The PDK used here is IHP SG13G2 with a modified .lib file: the timing, capacitance and power values were changed, while the .lef, .gds and wire RC files are unchanged. All results below are for the modified .lib, and differ from what the original PDK gives.

[src/rtl/codeword_translator.sv]
// Packet serialiser that drives an RF switch from a free-running square wave.
// A synchronised trigger edge starts a packet that phase-translates or gates ref_signal one payload bit at a time.
module codeword_translator #(
    parameter int DATA_W      = 10,
    parameter int SHIFT_DIV   = 2,
    parameter int BIT_CYCLES  = 20,
    parameter int START_DELAY = 40,
    parameter int MODE        = 0
) (
    input  logic              clock,
    input  logic              reset,
    input  logic              trigger_signal,
    input  logic [DATA_W-1:0] data_in,
    output logic              ref_signal,
    output logic              signal_into_switch,
    output logic              busy,
    output logic              done,
    output logic              RSS_EN
);

    if (DATA_W < 1 || DATA_W > 32) begin : g_bad_data_w
        $error("codeword_translator: DATA_W must be in 1..32");
    end
    if (SHIFT_DIV < 1) begin : g_bad_shift_div
        $error("codeword_translator: SHIFT_DIV must be at least 1");
    end
    if (BIT_CYCLES < 1) begin : g_bad_bit_cycles
        $error("codeword_translator: BIT_CYCLES must be at least 1");
    end
    if (START_DELAY < 0) begin : g_bad_start_delay
        $error("codeword_translator: START_DELAY must be at least 0");
    end
    if (MODE != 0 && MODE != 1) begin : g_bad_mode
        $error("codeword_translator: MODE must be 0 or 1");
    end

    localparam int REF_W  = (SHIFT_DIV > 1)   ? $clog2(SHIFT_DIV)   : 1;
    localparam int BIT_W  = (BIT_CYCLES > 1)  ? $clog2(BIT_CYCLES)  : 1;
    localparam int IDX_W  = (DATA_W > 1)      ? $clog2(DATA_W)      : 1;
    localparam int WAIT_W = (START_DELAY > 1) ? $clog2(START_DELAY) : 1;

    localparam logic [REF_W-1:0]  REF_LAST  = REF_W'(SHIFT_DIV - 1);
    localparam logic [BIT_W-1:0]  BIT_LAST  = BIT_W'(BIT_CYCLES - 1);
    localparam logic [IDX_W-1:0]  IDX_LAST  = IDX_W'(DATA_W - 1);
    localparam logic [WAIT_W-1:0] WAIT_LAST = WAIT_W'((START_DELAY > 0) ? START_DELAY - 1 : 0);

    typedef enum logic [1:0] {
        S_IDLE,
        S_WAIT,
        S_TX,
        S_DONE
    } state_t;

    state_t              state_reg;
    state_t              state_next;
    logic [1:0]          sync_reg;
    logic                trig_prev_reg;
    logic                trig_rise;
    logic [REF_W-1:0]    ref_cnt_reg;
    logic                ref_reg;
    logic [WAIT_W-1:0]   wait_cnt_reg;
    logic [BIT_W-1:0]    bit_cnt_reg;
    logic [IDX_W-1:0]    bit_idx_reg;
    logic [DATA_W-1:0]   shift_reg;
    logic                bit_end;
    logic                tx_bit;

    // Two-flop synchroniser; the extra flop only feeds the edge detector.
    always_ff @(posedge clock or posedge reset) begin
        if (reset) begin
            sync_reg      <= '0;
            trig_prev_reg <= 1'b0;
        end else begin
            sync_reg      <= {sync_reg[0], trigger_signal};
            trig_prev_reg <= sync_reg[1];
        end
    end

    assign trig_rise = sync_reg[1] & ~trig_prev_reg;

    always_ff @(posedge clock or posedge reset) begin
        if (reset) begin
            ref_cnt_reg <= '0;
            ref_reg     <= 1'b0;
        end else if (ref_cnt_reg == REF_LAST) begin
            ref_cnt_reg <= '0;
            ref_reg     <= ~ref_reg;
        end else begin
            ref_cnt_reg <= ref_cnt_reg + REF_W'(1);
        end
    end

    always_ff @(posedge clock or posedge reset) begin
        if (reset) begin
            state_reg <= S_IDLE;
        end else begin
            state_reg <= state_next;
        end
    end

    assign bit_end = (bit_cnt_reg == BIT_LAST);

    always_comb begin
        state_next = state_reg;
        unique case (state_reg)
            S_IDLE: if (trig_rise) state_next = (START_DELAY == 0) ? S_TX : S_WAIT;
            S_WAIT: if (wait_cnt_reg == WAIT_LAST) state_next = S_TX;
            S_TX:   if (bit_end && bit_idx_reg == IDX_LAST) state_next = S_DONE;
            S_DONE: state_next = S_IDLE;
            default: state_next = S_IDLE;
        endcase
    end

    // Counters clear whenever their state is not active, so each starts at 0 on entry.
    always_ff @(posedge clock or posedge reset) begin
        if (reset) begin
            wait_cnt_reg <= '0;
            bit_cnt_reg  <= '0;
            bit_idx_reg  <= '0;
            shift_reg    <= '0;
        end else begin
            wait_cnt_reg <= '0;
            bit_cnt_reg  <= '0;
            bit_idx_reg  <= '0;
            unique case (state_reg)
                S_IDLE: if (trig_rise) shift_reg <= data_in;
                S_WAIT: if (wait_cnt_reg != WAIT_LAST) wait_cnt_reg <= wait_cnt_reg + WAIT_W'(1);
                S_TX: begin
                    bit_idx_reg <= bit_idx_reg;
                    if (!bit_end) begin
                        bit_cnt_reg <= bit_cnt_reg + BIT_W'(1);
                    end else if (bit_idx_reg != IDX_LAST) begin
                        bit_idx_reg <= bit_idx_reg + IDX_W'(1);
                        shift_reg   <= shift_reg << 1;
                    end
                end
                default: ;
            endcase
        end
    end

    assign tx_bit = shift_reg[DATA_W-1];

    always_comb begin
        signal_into_switch = ref_reg;
        if (state_reg == S_TX) begin
            signal_into_switch = (MODE == 1) ? (ref_reg & tx_bit) : ~(ref_reg ^ tx_bit);
        end
    end

    assign ref_signal = ref_reg;
    assign busy       = (state_reg != S_IDLE);
    assign done       = (state_reg == S_DONE);
    assign RSS_EN     = 1'b1;

endmodule

[config.mk]
export PLATFORM = ihp-sg13g2
export DESIGN_NAME = codeword_translator
export DESIGN_NICKNAME = d
export VERILOG_FILES = /design/src/rtl/codeword_translator.sv
export SDC_FILE = /design/constraint.sdc
export NUM_CORES = 1
export LEC_CHECK = 0
export ABC_CLOCK_PERIOD_IN_PS = 1250
export BUFFER_PORTS_ARGS = -buffer_cell sg13g2_buf_2
export CORE_MARGIN = 22
export CORE_UTILIZATION = 45
export DETAILED_ROUTE_END_ITERATION = 10
export GPL_TIMING_DRIVEN = 0
export LIB_FILES = /design/modified/sg13g2_stdcell_typ_1p20V_25C.lib
export PLACE_DENSITY = 0.75
export SYNTH_ARGS = -nofsm -noshare
export SYNTH_HDL_FRONTEND = slang
export SYNTH_SLANG_ARGS = --single-unit
[constraint.sdc]
create_clock -name clock -period 1.25 [get_ports clock]
set_clock_uncertainty 0.1 [all_clocks]
set_input_delay 0.125 -clock clock [delete_from_list [all_inputs] [get_ports clock]]
set_output_delay 0.125 -clock clock [all_outputs]
set_load 0.02 [all_outputs]
[ihp-sg13g2_excerpts/config.mk]
# Some lines of ihp-sg13g2/config.mk
# The design's config.mk overrides what is set with ?=.
export DONT_USE_CELLS += \
sg13g2_lgcp_1 \
sg13g2_sighold \
sg13g2_slgcp_1 \
sg13g2_dfrbp_2
export MIN_ROUTING_LAYER    ?= Metal2
export MAX_ROUTING_LAYER    ?= Metal5
[ihp-sg13g2_excerpts/tech.lef]
# Some lines of ihp-sg13g2/lef/sg13g2_tech.lef
LAYER Metal1
  TYPE ROUTING ;
  DIRECTION HORIZONTAL ;
  PITCH 0.42 ;
  WIDTH 0.16 ;
END Metal1
LAYER Metal2
  TYPE ROUTING ;
  DIRECTION VERTICAL ;
  PITCH 0.48 ;
  WIDTH 0.20 ;
END Metal2
LAYER Metal3
  TYPE ROUTING ;
  DIRECTION HORIZONTAL ;
  PITCH 0.42 ;
  WIDTH 0.20 ;
END Metal3
LAYER Metal4
  TYPE ROUTING ;
  DIRECTION VERTICAL ;
  PITCH 0.48 ;
  WIDTH 0.20 ;
END Metal4
LAYER Metal5
  TYPE ROUTING ;
  DIRECTION HORIZONTAL ;
  PITCH 0.42 ;
  WIDTH 0.20 ;
END Metal5
# Some lines of ihp-sg13g2/lef/sg13g2_stdcell.lef
SITE CoreSite
  CLASS CORE ;
  SIZE 0.48 BY 3.78 ;
END CoreSite
[ihp-sg13g2_excerpts/setRC.tcl]
# Some lines of ihp-sg13g2/setRC.tcl
# kohm/um and pF/um, for estimates until the routed wires are extracted.
set_layer_rc -layer Metal2 -resistance 2.53519E-03 -capacitance 1.69121E-04
set_layer_rc -layer Metal3 -resistance 1.54329E-03 -capacitance 1.82832E-04
set_layer_rc -layer Metal4 -resistance 6.31424E-04 -capacitance 1.66454E-04
set_layer_rc -layer Metal5 -resistance 6.84051E-04 -capacitance 8.57431E-05
set_wire_rc -signal -resistance 2.07259E-03 -capacitance 1.73072E-04
set_wire_rc -clock -resistance 2.48603E-03 -capacitance 1.44812E-04
[ihp-sg13g2_excerpts/modified/cells.lib]
/* modified .lib: these are not the original PDK's values */
/* Excerpt of the modified library that the flow read. Cells: for some kinds of gate, the type with
   the most total area after synthesis. It also covers part of the worst setup path after layout.
   Some of that path's arcs have their delay table, with only the index points near the path's slews
   and loads. Of an arc's conditions, only those that set its delay on the path are kept. The other
   tables are samples, cut to their first index points. Everything else is left out. */
/* /design/modified/sg13g2_stdcell_typ_1p20V_25C.lib (modified) */
library (sg13g2_stdcell_typ_1p20V_25C) {
  delay_model : table_lookup;
  capacitive_load_unit (1,pf);
  leakage_power_unit : "1pW";
  time_unit : "1ns";
  voltage_unit : "1V";
  input_threshold_pct_fall : 50;
  input_threshold_pct_rise : 50;
  nom_voltage : 1.2;
  output_threshold_pct_fall : 50;
  output_threshold_pct_rise : 50;
  slew_lower_threshold_pct_fall : 20;
  slew_lower_threshold_pct_rise : 20;
  slew_upper_threshold_pct_fall : 80;
  slew_upper_threshold_pct_rise : 80;
  power_lut_template (POWER_7x7ds1) {
    variable_1 : input_transition_time;
    variable_2 : total_output_net_capacitance;
  }
  lu_table_template (TIMING_DELAY_7x7ds1) {
    variable_1 : input_net_transition;
    variable_2 : total_output_net_capacitance;
  }
  power_lut_template (passive_POWER_7x1ds1) {
    variable_1 : input_transition_time;
  }
  cell (sg13g2_a221oi_1) {
    area : 14.5152;
    cell_leakage_power : 119.971;
    pin (Y) {
      direction : "output";
      function : "!((A1*A2)+(B1*B2)+C1)";
      timing () {
        related_pin : "A2";
        timing_sense : negative_unate;
        timing_type : combinational;
        when : "(A1 * B1 * !B2 * !C1)";
        cell_rise (TIMING_DELAY_7x7ds1) {
          index_1 ("0.0186, 0.0966, 0.174");
          index_2 ("0.001, 0.0234, 0.039");
          values ( \
            "0.0925244, 0.248258, 0.355297", \
            "0.116133, 0.272846, 0.380047", \
            "0.132171, 0.291113, 0.398485" \
          );
        }
      }
      internal_power () {
        related_pin : "C1";
        rise_power (POWER_7x7ds1) {
          index_1 ("0.0186, 0.0966, 0.174");
          index_2 ("0.001, 0.0234, 0.039");
          values ( \
            "0.00246615, 0.00267292, 0.00267361", \
            "0.00237133, 0.00251477, 0.00253766", \
            "0.0024604, 0.00251805, 0.00249828" \
          );
        }
      }
    }
    pin (A1) {
      direction : "input";
      capacitance : 0.00379718;
    }
    pin (A2) {
      direction : "input";
      capacitance : 0.00384316;
    }
    pin (B1) {
      direction : "input";
      capacitance : 0.0037434;
    }
    pin (B2) {
      direction : "input";
      capacitance : 0.00386636;
    }
    pin (C1) {
      direction : "input";
      capacitance : 0.00365555;
    }
  }
  cell (sg13g2_and2_1) {
    area : 9.072;
    cell_leakage_power : 96.327;
    pin (X) {
      direction : "output";
      function : "(A*B)";
      timing () {
        related_pin : "B";
        timing_sense : positive_unate;
        timing_type : combinational;
        cell_fall (TIMING_DELAY_7x7ds1) {
          index_1 ("0.0186, 0.0966");
          index_2 ("0.001, 0.0234, 0.039");
          values ( \
            "0.0632881, 0.121504, 0.157609", \
            "0.100287, 0.159668, 0.19592" \
          );
        }
      }
    }
    pin (A) {
      direction : "input";
      capacitance : 0.00394097;
    }
    pin (B) {
      direction : "input";
      capacitance : 0.00393099;
    }
  }
  cell (sg13g2_buf_1) {
    area : 7.2576;
    cell_leakage_power : 92.6663;
    pin (X) {
      direction : "output";
      function : "A";
    }
    pin (A) {
      direction : "input";
      capacitance : 0.00325928;
    }
  }
  cell (sg13g2_buf_4) {
    area : 14.5152;
    pin (X) {
      direction : "output";
      function : "A";
      timing () {
        related_pin : "A";
        timing_sense : positive_unate;
        timing_type : combinational;
        cell_fall (TIMING_DELAY_7x7ds1) {
          index_1 ("0.0186, 0.0966");
          index_2 ("0.001, 0.0936");
          values ( \
            "0.046209, 0.093718", \
            "0.0738854, 0.122141" \
          );
        }
      }
    }
    pin (A) {
      direction : "input";
      capacitance : 0.0053311;
    }
  }
  cell (sg13g2_dfrbpq_1) {
    area : 48.9888;
    cell_leakage_power : 694.302;
    pin (Q) {
      direction : "output";
      function : "IQ";
      timing () {
        related_pin : "CLK";
        timing_sense : non_unate;
        timing_type : rising_edge;
        cell_rise (TIMING_DELAY_7x7ds1) {
          index_1 ("0.0186, 0.0966");
          index_2 ("0.001, 0.0234");
          values ( \
            "0.146933, 0.208263", \
            "0.18225, 0.24412" \
          );
        }
      }
    }
    pin (CLK) {
      direction : "input";
      capacitance : 0.00304665;
      internal_power () {
        rise_power (passive_POWER_7x1ds1) {
          index_1 ("0.0186, 0.0966, 0.174");
          values ( \
            "0.0058548, 0.00565007, 0.00566406" \
          );
        }
      }
    }
    pin (D) {
      direction : "input";
      capacitance : 0.00156158;
    }
    pin (RESET_B) {
      direction : "input";
      capacitance : 0.00559533;
    }
    ff (IQ,IQN) {
      clear : "RESET_B'";
      clocked_on : "CLK";
      next_state : "D";
    }
  }
  cell (sg13g2_inv_1) {
    area : 5.4432;
    cell_leakage_power : 63.6332;
    pin (Y) {
      direction : "output";
      function : "!(A)";
      timing () {
        related_pin : "A";
        timing_sense : negative_unate;
        timing_type : combinational;
        cell_rise (TIMING_DELAY_7x7ds1) {
          index_1 ("0.0186, 0.0966");
          index_2 ("0.001, 0.0234");
          values ( \
            "0.0170687, 0.0704644", \
            "0.0330617, 0.105725" \
          );
        }
      }
    }
    pin (A) {
      direction : "input";
      capacitance : 0.0040431;
    }
  }
  cell (sg13g2_nand2_1) {
    area : 7.2576;
    cell_leakage_power : 57.6844;
    pin (Y) {
      direction : "output";
      function : "!(A*B)";
    }
    pin (A) {
      direction : "input";
      capacitance : 0.00363627;
    }
    pin (B) {
      direction : "input";
      capacitance : 0.00375243;
    }
  }
  cell (sg13g2_nand2b_2) {
    area : 14.5152;
    pin (Y) {
      direction : "output";
      function : "!(!A_N*B)";
      timing () {
        related_pin : "A_N";
        timing_sense : positive_unate;
        timing_type : combinational;
        cell_rise (TIMING_DELAY_7x7ds1) {
          index_1 ("0.0186, 0.0966");
          index_2 ("0.001, 0.0468");
          values ( \
            "0.0631474, 0.126694", \
            "0.099802, 0.163933" \
          );
        }
      }
    }
    pin (A_N) {
      direction : "input";
      capacitance : 0.0027716;
    }
    pin (B) {
      direction : "input";
      capacitance : 0.00707573;
    }
  }
  cell (sg13g2_nor2_1) {
    area : 7.2576;
    cell_leakage_power : 72.9727;
    pin (Y) {
      direction : "output";
      function : "!(A+B)";
      timing () {
        related_pin : "A";
        timing_sense : negative_unate;
        timing_type : combinational;
        cell_rise (TIMING_DELAY_7x7ds1) {
          index_1 ("0.0186, 0.0966");
          index_2 ("0.001, 0.0234");
          values ( \
            "0.0327194, 0.134875", \
            "0.0511763, 0.159151" \
          );
        }
      }
      internal_power () {
        related_pin : "B";
        rise_power (POWER_7x7ds1) {
          index_1 ("0.0186, 0.0966, 0.174");
          index_2 ("0.001, 0.0234, 0.039");
          values ( \
            "0.00148145, 0.00175854, 0.0017602", \
            "0.00142613, 0.00159055, 0.00161411", \
            "0.00152832, 0.00157588, 0.00158851" \
          );
        }
      }
    }
    pin (A) {
      direction : "input";
      capacitance : 0.00340556;
    }
    pin (B) {
      direction : "input";
      capacitance : 0.00326935;
    }
  }
  cell (sg13g2_o21ai_1) {
    area : 9.072;
    cell_leakage_power : 130.439;
    pin (Y) {
      direction : "output";
      function : "!((A1+A2)*B1)";
      timing () {
        related_pin : "A1";
        timing_sense : negative_unate;
        timing_type : combinational;
        cell_rise (TIMING_DELAY_7x7ds1) {
          index_1 ("0.0186, 0.0966");
          index_2 ("0.001, 0.0234");
          values ( \
            "0.070852, 0.237045", \
            "0.101069, 0.271394" \
          );
        }
      }
    }
    pin (A1) {
      direction : "input";
      capacitance : 0.00370871;
    }
    pin (A2) {
      direction : "input";
      capacitance : 0.00367466;
    }
    pin (B1) {
      direction : "input";
      capacitance : 0.00353059;
    }
  }
  cell (sg13g2_or2_1) {
    area : 9.072;
    cell_leakage_power : 121.789;
    pin (X) {
      direction : "output";
      function : "(A+B)";
      timing () {
        related_pin : "A";
        timing_sense : positive_unate;
        timing_type : combinational;
        cell_rise (TIMING_DELAY_7x7ds1) {
          index_1 ("0.0186, 0.0966, 0.174");
          index_2 ("0.001, 0.0234");
          values ( \
            "0.0462207, 0.10032", \
            "0.0766949, 0.131223", \
            "0.0963475, 0.151588" \
          );
        }
      }
    }
    pin (A) {
      direction : "input";
      capacitance : 0.00325875;
    }
    pin (B) {
      direction : "input";
      capacitance : 0.0030322;
    }
  }
  cell (sg13g2_tiehi) {
    area : 7.2576;
    cell_leakage_power : 41.8076;
    pin (L_HI) {
      direction : "output";
      function : "1";
    }
  }
  cell (sg13g2_xnor2_1) {
    area : 14.5152;
    cell_leakage_power : 235.668;
    pin (Y) {
      direction : "output";
      function : "!(A^B)";
      timing () {
        related_pin : "A";
        timing_sense : non_unate;
        timing_type : combinational;
        cell_rise (TIMING_DELAY_7x7ds1) {
          index_1 ("0.0186, 0.0966");
          index_2 ("0.001, 0.0234, 0.039");
          values ( \
            "0.0723468, 0.247932, 0.367542", \
            "0.108977, 0.290715, 0.410809" \
          );
        }
      }
    }
    pin (A) {
      direction : "input";
      capacitance : 0.00809538;
    }
    pin (B) {
      direction : "input";
      capacitance : 0.00732717;
    }
  }
}
# results with the modified .lib
Cells and area after synthesis, for the excerpt's cell types.
Instances and area: dfrbpq_1 (count 32, total area 1567.6 µm²); nor2_1 (count 20, total area 145.2 µm²); a221oi_1 (count 9, total area 130.6 µm²); xnor2_1 (count 7, total area 101.6 µm²); inv_1 (count 16, total area 87.1 µm²); o21ai_1 (count 6, total area 54.4 µm²); nand2_1 (count 7, total area 50.8 µm²); nand2b_2 (count 2, total area 29.0 µm²); and2_1 (count 3, total area 27.2 µm²); or2_1 (count 2, total area 18.1 µm²); buf_1 (count 2, total area 14.5 µm²); buf_4 (count 1, total area 14.5 µm²); tiehi (count 1, total area 7.3 µm²); types not in the excerpt (15) (count 36, total area 384.7 µm²); all cells (count 144, total area 2632.7 µm²).

Worst setup path after layout, arc by arc. With extracted wires. A load is pins plus wire; the timer also models wire resistance, so a delay can differ from the table's value at that load.

Path kind: register to register. Clock arrival at the launching flip-flop: 0.1612 ns.

Arc by arc: dfrbpq_1 (arc CLK to Q, transitions rise to rise, input wire delay 0.0000 ns, input transition 0.0257 ns, load capacitance 0.0214 pF, arc delay 0.2060 ns, output arrival 0.3673 ns); nand2b_2 (arc A_N to Y, transitions rise to rise, input wire delay 0.0002 ns, input transition 0.0884 ns, load capacitance 0.0102 pF, arc delay 0.1088 ns, output arrival 0.4762 ns); buf_1 (arc A to X, transitions rise to rise, input wire delay 0.0001 ns, input transition 0.0368 ns, load capacitance 0.0466 pF, arc delay 0.1387 ns, output arrival 0.6150 ns); a21oi_2 (arc B1 to Y, transitions rise to fall, input wire delay 0.0006 ns, input transition 0.1441 ns, load capacitance 0.0190 pF, arc delay 0.0648 ns, output arrival 0.6804 ns); and2_1 (arc B to X, transitions fall to fall, input wire delay 0.0003 ns, input transition 0.0650 ns, load capacitance 0.0060 pF, arc delay 0.0983 ns, output arrival 0.7789 ns); buf_4 (arc A to X, transitions fall to fall, input wire delay 0.0000 ns, input transition 0.0306 ns, load capacitance 0.0196 pF, arc delay 0.0599 ns, output arrival 0.8389 ns); buf_2 (arc A to X, transitions fall to fall, input wire delay 0.0002 ns, input transition 0.0217 ns, load capacitance 0.0428 pF, arc delay 0.0875 ns, output arrival 0.9267 ns); a221oi_1 (arc A2 to Y, transitions fall to rise, input wire delay 0.0004 ns, input transition 0.0575 ns, load capacitance 0.0052 pF, arc delay 0.1334 ns, output arrival 1.0605 ns).

Arrival time: 1.0605 ns. Required time: 1.1822 ns. Slack: 0.1216 ns.

# results with the modified .lib
==> summary.md <==
| Metric | Value |
|---|---|
| Detailed Routing Iterations Pass 1 | 4 |
| Routed via count | 1097 |
| Setup Viol. Count Final | 0 |
| Rel. slew slack | 0.905 |
| Reg area | 0.00157 sq mm |
| Worst vdd ir | 2.87 mV |
| Reg2Reg Depth | 7 |
| Total CTS buffers | 9 |
| Fin crit share | 0.903 |
| Status | complete, no violations |
| Worst Tran Pin Value | 0.239 ns |
| First-pass GRT wire length | 6.85 mm |
| Starting Density | 0.456 |
| Total number of H-tree levels | 3 |
| Reg-to-Reg End | shift_reg[4] |
| Clock transition at path regs | 0.03 ns |
| Die area | 0.0145 sq mm |
| Syn_area_per_cell | 18.3 sq um |
| Largest family of logic cells by synthesized area | simple AND/OR/NAND/NOR gates |
| Root Driver | buf_4 |
| IO Count | 18 |
| DRT iter0 DRCs | 58 |
| CP Capture Point | shift_reg[4] |
| IO Port Bufs | 16 |
| Largest register FFs | 10 |
| Hold WC Path Type | input port to flip-flop |
| Req. time, crit path | 1.18 ns |
| Synth top area share | 0.595 |
| Switch Pwr | 0.467 mW |
| Area of the multi-input gates | 947 sq um |
| DRC viols | 0 |
| Simple-Gate Fraction of Synth Area | 0.207 |
| WL Metal2 | 2.32 mm |
| Non-filler cells in the finished layout | 183 |
| Max-fanout violation count | 0 |
| Post-DR vias/cell | 5.99 |
| Min Clock Period, post-route | 1.13 ns |
| Pleak | 146 nW |
| Area Growth Syn to Fin | 15.4% |
| Metal3 WL | 1.83 mm |
| Initial antenna violation count | 0 |
| Max-Cap Viols | 0 |
| FILL cells | 325 |
| Startpoint Class | flip-flop |
| ANT cells | 0 |
| Synthesis Warnings | 1 |
| Commonest non-fill, non-tap cell in the layout | dfrbpq_1 |
| Die X | 120 microns |
| Synth Net Count | 157 |
| Final nets | 198 |
| Clk sinks | 32 |
| Well-Tap Cells | 0 |
| Crit. End Element | flip-flop |
| Post-synthesis instance area | 0.00263 sq mm |
| WP data arrival | 1.06 ns |
| Largest net degree at the start of global routing | 9 |
| Remaining global-route overflow | 0 |
| Logic gate share of total power | 0.140 |
| Internal power | 1.09 mW |
| TritonCTS clock tree | built |
| Clk pwr share | 0.272 |
| DIE HEIGHT | 120 microns |
| Worst R2R Start | state_reg[0] |
| Number of global-route vias before repair | 1118 |
| Max Clk Rate | 886 MHz |
| Post-DRT Antenna Nets | 0 |
| Net Sw Frac | 0.300 |
| Total power | 1.56 mW |
| #FFs+latches synth | 32 |
| Hpwl dp | 3.13 mm |
| Slew Viols, Final | 0 |
| Mux share of post-synthesis cell area | 0 |
| CP max FO | 8 |
| Part of the power in registers | 0.588 |
| Unique masters post-synth | 28 |
| Post-synthesis compound-gate area fraction | 0.0896 |
| Seq/Total Area, Yosys | 0.595 |
| Most frequent cells in the layout | dfrbpq_1, nor2_1, buf_2, inv_1, buf_1 |
| Post-route setup TNS | 0 ns |
| Cell taking the most area after synthesis | dfrbpq_1 |
| Clock Latency Late Sink | 0.17 ns |
| Final wirelength | 4.23 mm |
| Routed wire length per instance | 23.1 microns |
| Start point of the critical path | state_reg[0] |
| Unrepaired setup endpoints after global routing | false |
| Syn Inst Count | 144 |
| Placed cells | 169 |
| Reg2reg setup slack | 0.12 ns |
| Xor-xnor portion of the synthesized cell area | 0.0606 |
| Pwr Density | 512 mW/mm^2 |
| RePlAce Congestion | 0.485 |
| FP Rows | 20 |
| Critical path class | flip-flop to flip-flop |
| Worst-case clock buffer depth | 2 |
| Aggregate global-route resource usage | 0.0436 |
| Share of layout cells above drive strength 1 | 0.191 |
| Fin. Hold Viols | 0 |
| Largest cells by area after synthesis | dfrbpq_1, nor2_1, a221oi_1 |
| Core Area | 0.00577 sq mm |
| Metal4 WL | 76 microns |
==> routing by layer <==
layer	global-route usage	vias to the layer above	share of wire
Metal5	0	-	0
Metal4	0	0	0.018
Metal3	0.0696	17	0.43
Metal2	0.110	501	0.55
Metal1	-	579	-
==> power by group through the flow <==
stage / logic (mW) / registers (mW) / clock network [mW]
final: 0.219 / 0.915 / 0.423
after global routing: 0.246 / 0.926 / 0.472
after CTS: 0.217 / 0.915 / 0.435
after detailed placement: 0.215 / 0.919 / 0
after global placement: 0.194 / 0.913 / 0
after floorplan: 0.158 / 0.904 / 0
==> critical path, cell delays in order, from the launching register on <==
cell	delay (ns)
dfrbpq_1	0.21
nand2b_2	0.11
buf_1	0.14
a21oi_2	0.06
and2_1	0.10
buf_4	0.06
buf_2	0.09
a221oi_1	0.13
==> cells by family after synthesis <==
logic type,after synthesis
and+or+nand+nor,61
DFF,32
AOI/OAI and AO/OA,20
buffers and inverters,19
xor gates and xnor gates,11
other,1
==> cells in the mapped netlist, drive strengths merged <==
cell,number
nor4,2
inv,16
a221oi,9
or2,3
xnor2,7
o21ai,6
nand3,5
nor3,4
nor2,20
nand4,1
buf,3
and3,1
xor2,4
a21oi,5
nand2b,6
nor2b,5
tiehi,1
and2,3
or3,1
nand3b,2
dfrbpq,32
nand2,8
==> final cells by class <==
| class | count | area share |
|---|---|---|
| tie cells | 1 | 0.00239 |
| repair buffers | 30 | 0.0884 |
| multi-input cells | 92 | 0.312 |
| flip-flops and latches | 32 | 0.516 |
| clock buffers | 9 | 0.0430 |
| plain buffers | 3 | 0.00956 |
| inverters | 16 | 0.0287 |
==> how the worst min path moves through the flow <==
stage / from / to / slack (ns) / cells after the start
after CTS: data_in[8] / shift_reg[8] / 0.002 / 3
final: data_in[1] / shift_reg[1] / 0.01 / 3
after detailed placement: sync_reg[0] / sync_reg[1] / 0.07 / 0
after global routing: data_in[3] / shift_reg[3] / 0.001 / 3
after floorplan: trigger_signal / sync_reg[0] / 0.06 / 0
after global placement: sync_reg[0] / sync_reg[1] / 0.08 / 0
==> repair_timing <==
item                       CTS  global route
hold endpoints to repair     1             1
setup buffers                0             3
pin swaps                    0             1
hold buffers                 1             1
setup endpoints to repair    1             8
gates resized for setup      1             1
==> metrics by stage <==
step / cell area, sq um / utilization / hold WS, ns / worst slack (ns)
finish: 3040 / 0.526 / 0.0143 / 0.122
global route: 3040 / 0.526 / 0.00108 / 0.0433
CTS: 3000 / 0.519 / 0.00234 / 0.00460
detailed placement: 2840 / 0.493 / 0.0738 / 0.00997
floorplan: 2630 / - / 0.0553 / 0.258
global placement: 2780 / 0.481 / 0.0751 / 0.133
No activity file was read; power rests on OpenSTA's default activity.
